<file path="src/rtl/hamming_pkg.sv">
// Shared Hamming(15,11) definitions: widths, data-position table and helpers
// used by the syndrome stage and the downstream XOR correction stage.
package hamming_pkg;

  localparam int DATA_W = 11;
  localparam int CW_W   = 15;
  localparam int SYN_W  = 4;

  // Codeword position (1-based) that carries each data bit, data[0] first
  localparam logic [SYN_W-1:0] DATA_POS [DATA_W] = '{
    4'd3, 4'd5, 4'd6, 4'd7, 4'd9, 4'd10, 4'd11, 4'd12, 4'd13, 4'd14, 4'd15
  };

  function automatic logic [SYN_W-1:0] calcSyndrome(input logic [CW_W-1:0] cw);
    logic [SYN_W-1:0] syn;
    syn = '0;
    for (int p = 1; p <= CW_W; p++) begin
      if (cw[p-1]) syn = syn ^ p[SYN_W-1:0];
    end
    return syn;
  endfunction

  function automatic logic [DATA_W-1:0] extractData(input logic [CW_W-1:0] cw);
    logic [DATA_W-1:0] data;
    data = '0;
    for (int i = 0; i < DATA_W; i++) begin
      data[i] = cw[DATA_POS[i] - 4'd1];
    end
    return data;
  endfunction

endpackage

</file>
<file path="src/rtl/syndrome_to_mask.sv">
// Combinational decode of a Hamming syndrome into a one-hot data error mask
// and a flag for syndromes that point at a parity position.
module syndrome_to_mask
  import hamming_pkg::*;
(
  input  logic [SYN_W-1:0]  syn_i,
  output logic [DATA_W-1:0] mask_o,
  output logic              perr_o
);

  always_comb begin
    mask_o = '0;
    for (int i = 0; i < DATA_W; i++) begin
      mask_o[i] = (syn_i == DATA_POS[i]);
    end
  end

  assign perr_o = (syn_i == 4'd1) || (syn_i == 4'd2) ||
                  (syn_i == 4'd4) || (syn_i == 4'd8);

endmodule

</file>
<file path="src/rtl/syndrome_stage.sv">
// Two-stage valid/ready pipeline computing the Hamming(15,11) syndrome and
// error mask, plus a saturating count of delivered erroneous words.
module syndrome_stage
  import hamming_pkg::*;
#(
  parameter int CNT_W = 16
) (
  input  logic              clk,
  input  logic              reset,
  input  logic              in_valid,
  output logic              in_ready,
  input  logic [CW_W-1:0]   in_cw,
  output logic              out_valid,
  input  logic              out_ready,
  output logic [DATA_W-1:0] out_data,
  output logic [DATA_W-1:0] out_mask,
  output logic [SYN_W-1:0]  out_syn,
  output logic              out_perr,
  output logic [CNT_W-1:0]  err_count
);

  logic              s1Valid_q, s1Valid_d;
  logic [CW_W-1:0]   s1Cw_q, s1Cw_d;
  logic [SYN_W-1:0]  s1Syn_q, s1Syn_d;
  logic              s2Valid_q, s2Valid_d;
  logic [DATA_W-1:0] s2Data_q, s2Data_d;
  logic [DATA_W-1:0] s2Mask_q, s2Mask_d;
  logic [SYN_W-1:0]  s2Syn_q, s2Syn_d;
  logic              s2Perr_q, s2Perr_d;
  logic [CNT_W-1:0]  errCount_q, errCount_d;

  logic              s1Adv, s2Adv;
  logic [DATA_W-1:0] decMask;
  logic              decPerr;

  syndrome_to_mask uDecode (
    .syn_i  (s1Syn_q),
    .mask_o (decMask),
    .perr_o (decPerr)
  );

  // Ready ripples back combinationally so a full pipe streams without bubbles
  assign s2Adv    = !s2Valid_q || out_ready;
  assign s1Adv    = !s1Valid_q || s2Adv;
  assign in_ready = s1Adv;

  always_comb begin
    s1Valid_d  = s1Valid_q;
    s1Cw_d     = s1Cw_q;
    s1Syn_d    = s1Syn_q;
    s2Valid_d  = s2Valid_q;
    s2Data_d   = s2Data_q;
    s2Mask_d   = s2Mask_q;
    s2Syn_d    = s2Syn_q;
    s2Perr_d   = s2Perr_q;
    errCount_d = errCount_q;

    if (s1Adv) begin
      s1Valid_d = in_valid;
      if (in_valid) begin
        s1Cw_d  = in_cw;
        s1Syn_d = calcSyndrome(in_cw);
      end
    end

    if (s2Adv) begin
      s2Valid_d = s1Valid_q;
      if (s1Valid_q) begin
        s2Data_d = extractData(s1Cw_q);
        s2Mask_d = decMask;
        s2Syn_d  = s1Syn_q;
        s2Perr_d = decPerr;
      end
    end

    // Count only words actually handed downstream, and stop at all-ones
    if (s2Valid_q && out_ready && (s2Syn_q != '0) && (errCount_q != '1)) begin
      errCount_d = errCount_q + 1'b1;
    end
  end

  always_ff @(posedge clk) begin
    if (reset) begin
      s1Valid_q  <= 1'b0;
      s1Cw_q     <= '0;
      s1Syn_q    <= '0;
      s2Valid_q  <= 1'b0;
      s2Data_q   <= '0;
      s2Mask_q   <= '0;
      s2Syn_q    <= '0;
      s2Perr_q   <= 1'b0;
      errCount_q <= '0;
    end else begin
      s1Valid_q  <= s1Valid_d;
      s1Cw_q     <= s1Cw_d;
      s1Syn_q    <= s1Syn_d;
      s2Valid_q  <= s2Valid_d;
      s2Data_q   <= s2Data_d;
      s2Mask_q   <= s2Mask_d;
      s2Syn_q    <= s2Syn_d;
      s2Perr_q   <= s2Perr_d;
      errCount_q <= errCount_d;
    end
  end

  assign out_valid = s2Valid_q;
  assign out_data  = s2Data_q;
  assign out_mask  = s2Mask_q;
  assign out_syn   = s2Syn_q;
  assign out_perr  = s2Perr_q;
  assign err_count = errCount_q;

endmodule

</file>
<file path="config.mk">
export PLATFORM = ihp-sg13g2
export DESIGN_NAME = syndrome_stage
export DESIGN_NICKNAME = d
export VERILOG_FILES = /design/src/rtl/hamming_pkg.sv /design/src/rtl/syndrome_to_mask.sv /design/src/rtl/syndrome_stage.sv
export SDC_FILE = /design/constraint.sdc
export NUM_CORES = 1
export LEC_CHECK = 0
export ABC_AREA = 1
export BUFFER_PORTS_ARGS = -buffer_cell sg13g2_buf_2
export CORE_ASPECT_RATIO = 0.5
export CORE_MARGIN = 17
export CORE_UTILIZATION = 50
export DETAILED_ROUTE_END_ITERATION = 10
export PLACE_DENSITY = 0.77
export REMOVE_ABC_BUFFERS = 1
export SLEW_MARGIN = 20
export SYNTH_ARGS = -nofsm -noshare
export SYNTH_HDL_FRONTEND = slang
export SYNTH_HIERARCHICAL = 1
export SYNTH_SLANG_ARGS = --single-unit
</file>
<file path="constraint.sdc">
create_clock -name clk -period 1.2 [get_ports clk]
set_input_delay 0 -clock clk [delete_from_list [all_inputs] [get_ports clk]]
set_output_delay 0 -clock clk [all_outputs]
set_load 0.02 [all_outputs]
</file>
==> impl_metrics.tcl, run 1 <==
set metrics [dict create \
    path_cells "inv_1 > nor3_2 > nand4_1 > nor3_2 > nand4_1 > buf_2 > buf_1 > nand3_1 > nand2_1 > nor2b_1" \
    grt_pass1_wl_mm 17.7 \
    critPathLaunchType "flop" \
    grt.overflow.total 0 \
    cts_buffers 17 \
    place_ws_ns -0.0744 \
    drt-pass1-iter-count 4 \
    drv_fanout 1 \
    grt_max_degree 17 \
    die_x_um 184 \
    synth.avg_cell_area_um2 15.4 \
    nNetsFinal 588 \
    arrival_ns 1.54 \
    num_rows 19 \
    io_pins 64 \
    wl_metal4_um 261 \
    setup_viol 16 \
    htreeDepth 4 \
    initial_utilization_pct 52.4 \
    grt_antenna_before_repair 0 \
    maxCapViolCount 0 \
    powerDensity_nw_per_um2 754 \
    hold_viol_final 0 \
    fill_cells 472 \
    metal2Wirelength_mm 6.27 \
    drtIter0Drc 160 \
    diodes 0 \
    drive_gt1_share_pct 22.8 \
    fin_crit_ns 1.37 \
    fp.dieH_um 109 \
    route.detailed.wl_per_inst_um 18.9 \
    worstMarginPinSlew_ns 0.278 \
    synth_cells 364 \
    hp-class "primary input to flop" \
    synth_warnings 4 \
    grt_use_total_pct 7.71 \
    slew_viol_final 0 \
    die-area_um2 20000 \
    vias 2775 \
    core_area_um2 10700 \
    path_max_fanout 5 \
    clk_path_buf_depth 2 \
    ys_seq_area_share_pct 52.3 \
    portBuffers 63 \
    finClkSkew_ns 0.0136 \
    cts_tree "done" \
    slowest_delay_ns 0.19 \
    status "complete, but fails checks" \
    criticalPathCategory "flop to flop" \
    syn_to_final_growth_pct 43.9 \
    rsz0062_at_grt "yes" \
    ir_drop_mv 14.3 \
    cp_slowest_cell "nand4_1" \
    ys_ff_latch 60 \
    required_ns 1.37 \
    period_share_pct 114 \
    clock-root-buffer "buf_8" \
    holdWs_ns 0.0135 \
    clock_latency_ns 0.30 \
    drc 0 \
    grt_pass1_vias 2867 \
    netlist_area_um2 5620 \
    drt-vias-per-instance 4.86 \
    routed_wl_mm 10.8 \
    clkSinkCount 60 \
    clk_pin_slew_ns 0.03 \
    cp-end-kind "flop" \
    synth.distinct_cells 29 \
    maxSlewHeadroom_pct 88.9 \
    violations "fanout limit, setup timing" \
    utilization_pct 75.4 \
    place.gp.congestion 0.522 \
    metal3_length_mm 4.26 \
    hpwl_mm 7.70 \
    tapCellCount 0 \
    p_leak_nw 226 \
    max_freq_ghz 0.732 \
    fin_ws_ns -0.166 \
    ant_nets 0 \
]
[metal layers]
layer	vias up	track usage, %	part of all wire, %
Metal5	-	0	0.019
Metal1	1561	-	-
Metal2	1159	21.0	58
Metal3	53	11.0	39
Metal4	2	0	2.4
[per-stage QoR]
stage                     power (mW)  TNS, ns  instance area [µm²]  std cells
after floorplan                 3.19   -14.74                 5890        405
after global placement          3.35   -0.292                 6860        518
after detailed placement        3.36   -0.697                 6860        518
after CTS                       6.14   -0.965                 8030        566
after global routing            6.30    -4.10                 8080        571
final                           6.10    -1.46                 8080        571
[final cells by class]
type	count	area [µm²]	share of cell area (%)
repair buffers	145	1360	16.8
multi-input cells	223	2230	27.6
clock buffers	17	749	9.27
clock inverters	4	21.8	0.269
inverters	62	341	4.22
flip-flops and latches	60	2940	36.4
tie cells	60	435	5.39
[final timing paths]
kind                              startpoint            to  slack, ns  depth (start not counted)
worst max-delay path            err_count[3]  err_count[7]      -0.17                         10
worst max register to register  err_count[3]  err_count[7]      -0.17                         10
worst min-delay path                in_cw[7]    s1Syn_q[3]       0.01                          4
worst min register to register   out_data[3]   out_data[3]       0.28                          2
[cells in the mapped netlist, drive strengths merged]
| library cell | instances | area, µm² |
|---|---|---|
| inv | 62 | 341 |
| dfrbpq | 60 | 2940 |
| a21oi | 56 | 519 |
| o21ai | 42 | 381 |
| nand2 | 34 | 279 |
| nor2 | 25 | 192 |
| xnor2 | 25 | 363 |
| buf | 18 | 156 |
| nand3 | 13 | 118 |
| nor2b | 9 | 85.3 |
| nor3 | 4 | 58.1 |
| xor2 | 4 | 58.1 |
| and2 | 3 | 27.2 |
| nand4 | 3 | 32.7 |
| nand2b | 2 | 23.6 |
| and3 | 1 | 12.7 |
| nand3b | 1 | 12.7 |
| nor4 | 1 | 10.9 |
| tiehi | 1 | 7.26 |
[cell families after synthesis]
group	count (synthesis)	synth area share, %
AOI/OAI and AO/OA	98	16.0
xor gates and xnor gates	29	7.49
buffers and inverters	80	8.85
DFF	60	52.3
other	1	0.129
and+or+nand+nor	96	15.2
[where the power goes]
part | total, mW | internal, mW | switching, mW
logic | 0.475 | 0.204 | 0.271
clock network | 2.73 | 2.00 | 0.726
registers | 2.90 | 2.84 | 0.0531
total | 6.10 | 5.05 | 1.05
[layout by cell type, fill, tap and decap left out, types with 7 or more instances in the layout]
| cell | netlist | final |
|---|---|---|
| nor2_1 | 22 | 22 |
| a21oi_2 | 2 | 7 |
| a21oi_1 | 54 | 49 |
| xnor2_1 | 25 | 25 |
| nand2_1 | 25 | 16 |
| tiehi | 1 | 60 |
| nor2b_1 | 8 | 8 |
| buf_1 | 15 | 55 |
| buf_16 | 0 | 16 |
| buf_2 | 1 | 73 |
| nand2_2 | 9 | 18 |
| dlygate4sd3_1 | 0 | 14 |
| dfrbpq_1 | 60 | 58 |
| o21ai_1 | 42 | 42 |
| nand3_1 | 13 | 13 |
| inv_1 | 60 | 64 |
[worst max-delay path: cells and delay by family, from the launching register on]
| family | cells | cell delay, ns |
|---|---|---|
| DFF | 1 | 0.18 |
| and+or+nand+nor | 7 | 0.78 |
| buffers and inverters | 3 | 0.30 |
[state kept, by name, indices dropped and copies added (netlist names)]
register and count:
out_valid 1, out_data 11, out_mask 11, s1Syn_q 4, s1Cw_q 11, out_syn 4
out_perr 1, err_count 16, s1Valid_q 1
[repair_timing]
| action | 4_1_cts | 5_1_grt |
|---|---|---|
| hold buffers | 14 | 0 |
| cloned | 0 | 0 |
| setup buffers | 13 | 5 |
| endpoints found under the setup margin | 16 | 16 |
| endpoints found under the hold margin | 15 | 0 |
| gates resized for setup | 15 | 6 |
| pin swaps | 4 | 5 |
No activity file was read; power rests on OpenSTA's default activity.
==> run 2: changes to the inputs <==
--- a/config.mk
+++ b/config.mk
@@ -11,7 +11,7 @@
 export CORE_MARGIN = 17
 export CORE_UTILIZATION = 50
 export DETAILED_ROUTE_END_ITERATION = 10
-export PLACE_DENSITY = 0.77
+export PLACE_DENSITY = 0.73
 export REMOVE_ABC_BUFFERS = 1
 export SLEW_MARGIN = 20
 export SYNTH_ARGS = -nofsm -noshare
==> constraint.sdc (replaced) <==
create_clock -name clk -period 1.2 [get_ports clk]
set_input_delay 0.12 -clock clk [delete_from_list [all_inputs] [get_ports clk]]
set_output_delay 0.12 -clock clk [all_outputs]
set_load 0.02 [all_outputs]
==> impl_metrics.tcl, run 2 (synthesized netlist as in run 1, its figures left out) <==
set metrics [dict create \
    status "complete, but fails checks" \
    violations "fanout limit, setup timing" \
    clock-root-buffer "buf_8" \
    syn_to_final_growth_pct 39.6 \
    num_rows 19 \
    p_leak_nw 235 \
    grt.overflow.total 0 \
    drc 0 \
    tapCellCount 0 \
    arrival_ns 1.42 \
    clock_latency_ns 0.29 \
    maxSlewHeadroom_pct 92.8 \
    portBuffers 63 \
    initial_utilization_pct 52.4 \
    ant_nets 0 \
    fp.dieH_um 109 \
    place_area_um2 6920 \
    cp-end-kind "flop" \
    cts_tree "done" \
    final_cells 550 \
    finClkSkew_ns 0.00601 \
    clk_path_buf_depth 2 \
    setup_tns_ns -0.427 \
    hpwl_mm 7.57 \
    drt-pass1-iter-count 4 \
    criticalPathCategory "flop to flop" \
    clkSinkCount 60 \
    die_x_um 184 \
    drive_gt1_share_pct 23.6 \
    diodes 0 \
    mostFrequentLayoutCell "buf_2" \
    cts_buffers 17 \
    route.detailed.wl_per_inst_um 18.2 \
    path_max_fanout 6 \
    setup_viol 15 \
    clk_pin_slew_ns 0.03 \
    grt_use_total_pct 7.14 \
    hold_viol_final 0 \
    grt_antenna_before_repair 0 \
    critPathLaunchType "flop" \
    final_cell_mix "buf_2, inv_1, tiehi, dfrbpq_1, a21oi_1" \
    grt_pass1_vias 2810 \
    period_share_pct 104 \
    worstMarginPinSlew_ns 0.180 \
    grt_pass1_wl_mm 16.5 \
    io_pins 64 \
    max_freq_ghz 0.799 \
    core_area_um2 10700 \
    design_area_um2 7840 \
    maxCapViolCount 0 \
    die-area_um2 20000 \
    nNetsFinal 567 \
    vias 2687 \
    fin_ws_ns -0.0514 \
    slew_viol_final 0 \
    drtIter0Drc 111 \
    ir_drop_mv 11.5 \
    drv_fanout 1 \
    drt-vias-per-instance 4.89 \
    powerDensity_nw_per_um2 777 \
    largest_register_ffs 16 \
    htreeDepth 4 \
    place.gp.congestion 0.537 \
    grt_max_degree 17 \
    required_ns 1.36 \
    hp-class "primary input to flop" \
    fin_crit_ns 1.25 \
    dp.cells 521 \
    rsz0062_at_grt "yes" \
    routed_wl_mm 9.99 \
]
[run 2: cell types whose count changed in the layout (fill, tap and decap cells not counted), moves of 3 or more]
cell           change
a21oi_2            -5
a21oi_1            +5
nor2b_1            -3
nor2_1             -4
dlygate4sd3_1     -13
nor2_2             +4
buf_1              -7
nor2b_2            +3
buf_2              -3
[run 2: critical path, cell delays in order (launching register included)]
cell	delay (ns)
dfrbpq_2	0.19
nand2_2	0.06
nor3_2	0.09
nand4_1	0.15
nor3_2	0.11
nand4_1	0.14
buf_2	0.14
buf_8	0.09
nand3_1	0.04
nand2_1	0.05
nor2b_1	0.07
[run 2: timing repair]
action / 4_1_cts / 5_1_grt
gates resized for setup: 10 / 11
setup buffers: 5 / 2
endpoints found under the hold margin: 0 / 1
setup endpoints to repair: 16 / 16
hold buffers: 0 / 1
gates cloned: 0 / 0
pin swaps: 7 / 4
[run 2: through the flow]
step / power [mW] / worst slack, ns / util [%] / hold slack (ns)
floorplan: 3.19 / -0.494 / - / 0.173
global placement: 3.36 / -0.0228 / 64.5 / 0.275
CTS: 6.12 / -0.0497 / 72.5 / 0.000348
detailed placement: 3.36 / -0.0685 / 64.5 / 0.278
finish: 6.09 / -0.0514 / 73.1 / 0.0198
global route: 6.29 / -0.166 / 73.1 / 0.0113
[run 2: final timing paths]
kind,slack [ns],to,from,depth (start not counted)
setup / recovery,-0.05,err_count[7],err_count[1],10
setup reg to reg,-0.05,err_count[7],err_count[1],10
hold / removal,0.02,s1Cw_q[2],in_cw[2],3
hold reg to reg,0.28,out_data[6],out_data[6],2
[run 2: final cells by class]
class,count,area (µm²)
Clock buffer,17,749
Tie cell,60,435
Clock inverter,4,21.8
Timing Repair Buffer,124,1120
Sequential cell,60,2940
Fill cell,507,2880
Inverter,62,341
Multi-Input combinational cell,223,2240
[run 2: where the power goes]
group	switching (mW)	total, mW	internal, mW
registers	0.0536	2.90	2.84
clock network	0.738	2.74	2.00
logic	0.267	0.454	0.187
[run 2: per-layer routing]
metal	vias to the layer above	GRT usage (%)	routed length, µm
Metal2	1137	17.8	5650
Metal3	24	11.5	4290
Metal5	-	0	0
Metal1	1526	-	-
Metal4	0	0	55
==> run 3: changes to the inputs <==
--- a/config.mk
+++ b/config.mk
@@ -6,12 +6,12 @@
 export NUM_CORES = 1
 export LEC_CHECK = 0
 export ABC_AREA = 1
-export BUFFER_PORTS_ARGS = -buffer_cell sg13g2_buf_2
 export CORE_ASPECT_RATIO = 0.5
 export CORE_MARGIN = 17
-export CORE_UTILIZATION = 50
+export CORE_UTILIZATION = 56
 export DETAILED_ROUTE_END_ITERATION = 10
-export PLACE_DENSITY = 0.73
+export DONT_BUFFER_PORTS = 1
+export PLACE_DENSITY = 0.74
 export REMOVE_ABC_BUFFERS = 1
 export SLEW_MARGIN = 20
 export SYNTH_ARGS = -nofsm -noshare
==> impl_metrics.tcl, run 3 (synthesized netlist as in run 1, its figures left out) <==
set metrics [dict create \
    place.gp.congestion 0.544 \
    cts_tree "done" \
    fin_crit_ns 1.29 \
    tapCellCount 0 \
    core_area_um2 9600 \
    cp_slowest_cell "dfrbpq_1" \
    slowest_delay_ns 0.19 \
    cts_buffers 17 \
    drive_gt1_share_pct 12.8 \
    rr_endpoint "err_count[0]" \
    die-area_um2 18400 \
    grt_max_degree 17 \
    critPathBufInv 3 \
    die_x_um 176 \
    final_cells 500 \
    metal2Wirelength_mm 5.85 \
    grt_antenna_before_repair 0 \
    drtIter0Drc 128 \
    fill_cells 386 \
    cp-end-kind "flop" \
    slew_viol_final 0 \
    reg2reg_from "err_count[2]" \
    violations "fanout limit, setup timing" \
    path_cells "inv_2 > nor3_2 > nand4_1 > nor3_2 > nand4_1 > buf_2 > nand2_2 > buf_2 > nand2_1 > a21oi_1" \
    final_cell_mix "inv_1, tiehi, dfrbpq_1, a21oi_1, buf_1" \
    fin_ws_ns -0.0945 \
    reg2regPathDepth 10 \
    critPathLaunchType "flop" \
    clock_latency_ns 0.29 \
    rsz0062_at_grt "yes" \
    initial_utilization_pct 58.5 \
    powerDensity_nw_per_um2 814 \
    grt_use_total_pct 8.29 \
    routed_wl_mm 10.5 \
    maxCapViolCount 0 \
    worstHoldPathCells 3 \
    dp.cells 464 \
    min_to "s1Syn_q[3]" \
    clkSinkCount 60 \
    wl_metal4_um 251 \
    maxSlewHeadroom_pct 87.9 \
    finClkSkew_ns 0.00333 \
    io_pins 64 \
    setup_viol 16 \
    drc 0 \
    syn_to_final_growth_pct 32.2 \
    drv_fanout 1 \
    clk_pin_slew_ns 0.03 \
    hpwl_mm 7.68 \
    largest_register_ffs 16 \
    grt_pass1_vias 2746 \
    cp-startpoint "err_count[2]" \
    drt-vias-per-instance 5.30 \
    vias 2649 \
    htreeDepth 4 \
    status "complete, but fails checks" \
    grt.overflow.total 0 \
    hp-class "primary input to flop" \
    p_leak_nw 194 \
    path_max_fanout 3 \
    diodes 0 \
    ff2ff_setup_slack_ns -0.09 \
    portBuffers 0 \
    clk_path_buf_depth 2 \
    metal3_length_mm 4.41 \
    arrival_ns 1.45 \
    worstHoldStart "in_cw[7]" \
    nNetsFinal 517 \
    grt_pass1_wl_mm 17.3 \
    hold_viol_final 0 \
    num_rows 18 \
    route.detailed.wl_per_inst_um 21.0 \
    required_ns 1.36 \
    ir_drop_mv 36.3 \
    clock-root-buffer "buf_8" \
    worstMarginPinSlew_ns 0.304 \
    max_freq_ghz 0.773 \
    crit_family "simple AND/OR/NAND/NOR gates" \
    mostFrequentLayoutCell "inv_1" \
    ant_nets 0 \
    period_share_pct 108 \
    criticalPathCategory "flop to flop" \
    drt-pass1-iter-count 5 \
    holdWs_ns 0.130 \
    fp.dieH_um 105 \
]
run 3: layer usage:
metal | GRT usage [%] | vias to the layer above | part of all wire [%]
Metal1 | - | 1422 | -
Metal2 | 22.0 | 1176 | 56
Metal3 | 12.4 | 51 | 42
Metal4 | 0.0766 | 0 | 2.4
Metal5 | 0 | - | 0
run 3: worst register-to-register path, stage by stage (launching register included):
cell and delay [ns]:
dfrbpq_1 0.19, inv_2 0.04, nor3_2 0.11, nand4_1 0.17, nor3_2 0.12, nand4_1 0.13, buf_2 0.12, nand2_2 0.06
buf_2 0.11, nand2_1 0.05, a21oi_1 0.07
run 3: cell type report:
class	count	area (µm²)	area share [%]
flip-flops and latches	60	2940	39.6
repair buffers	74	713	9.60
multi-input cells	223	2220	29.9
tie cells	60	435	5.87
clock buffers	17	749	10.1
inverters	62	345	4.64
clock inverters	4	21.8	0.293
run 3: through the flow:
stage	total power [mW]	setup slack (ns)	util, %	TNS [ns]	area [µm²]
after CTS	6.08	-0.0754	77.1	-0.929	7400
after global routing	6.24	-0.228	77.3	-3.23	7420
after floorplan	3.19	-0.494	-	-14.74	5890
after detailed placement	3.29	-0.108	66.1	-1.20	6350
after global placement	3.28	-0.00349	66.1	-0.00349	6350
final	6.05	-0.0945	77.3	-1.14	7420
run 3: worst max-delay path by stage:
stage	slack, ns	cells past startpoint	to
floorplan	-0.49	9	err_count[1]
global route	-0.23	11	err_count[10]
detailed placement	-0.11	9	err_count[8]
finish	-0.09	10	err_count[0]
CTS	-0.08	10	err_count[5]
global placement	-0.003	11	err_count[14]
run 3: power by group:
group          switching, mW  internal, mW
Sequential            0.0893          2.84
Clock                  0.731          2.00
Combinational          0.224         0.157
run 3: repair_timing:
| item | 4_1_cts | 5_1_grt |
|---|---|---|
| pin swaps | 3 | 2 |
| hold buffers | 14 | 0 |
| resized for setup | 10 | 6 |
| hold endpoints to repair | 19 | 0 |
| endpoints found under the setup margin | 16 | 16 |
| setup buffers | 1 | 0 |
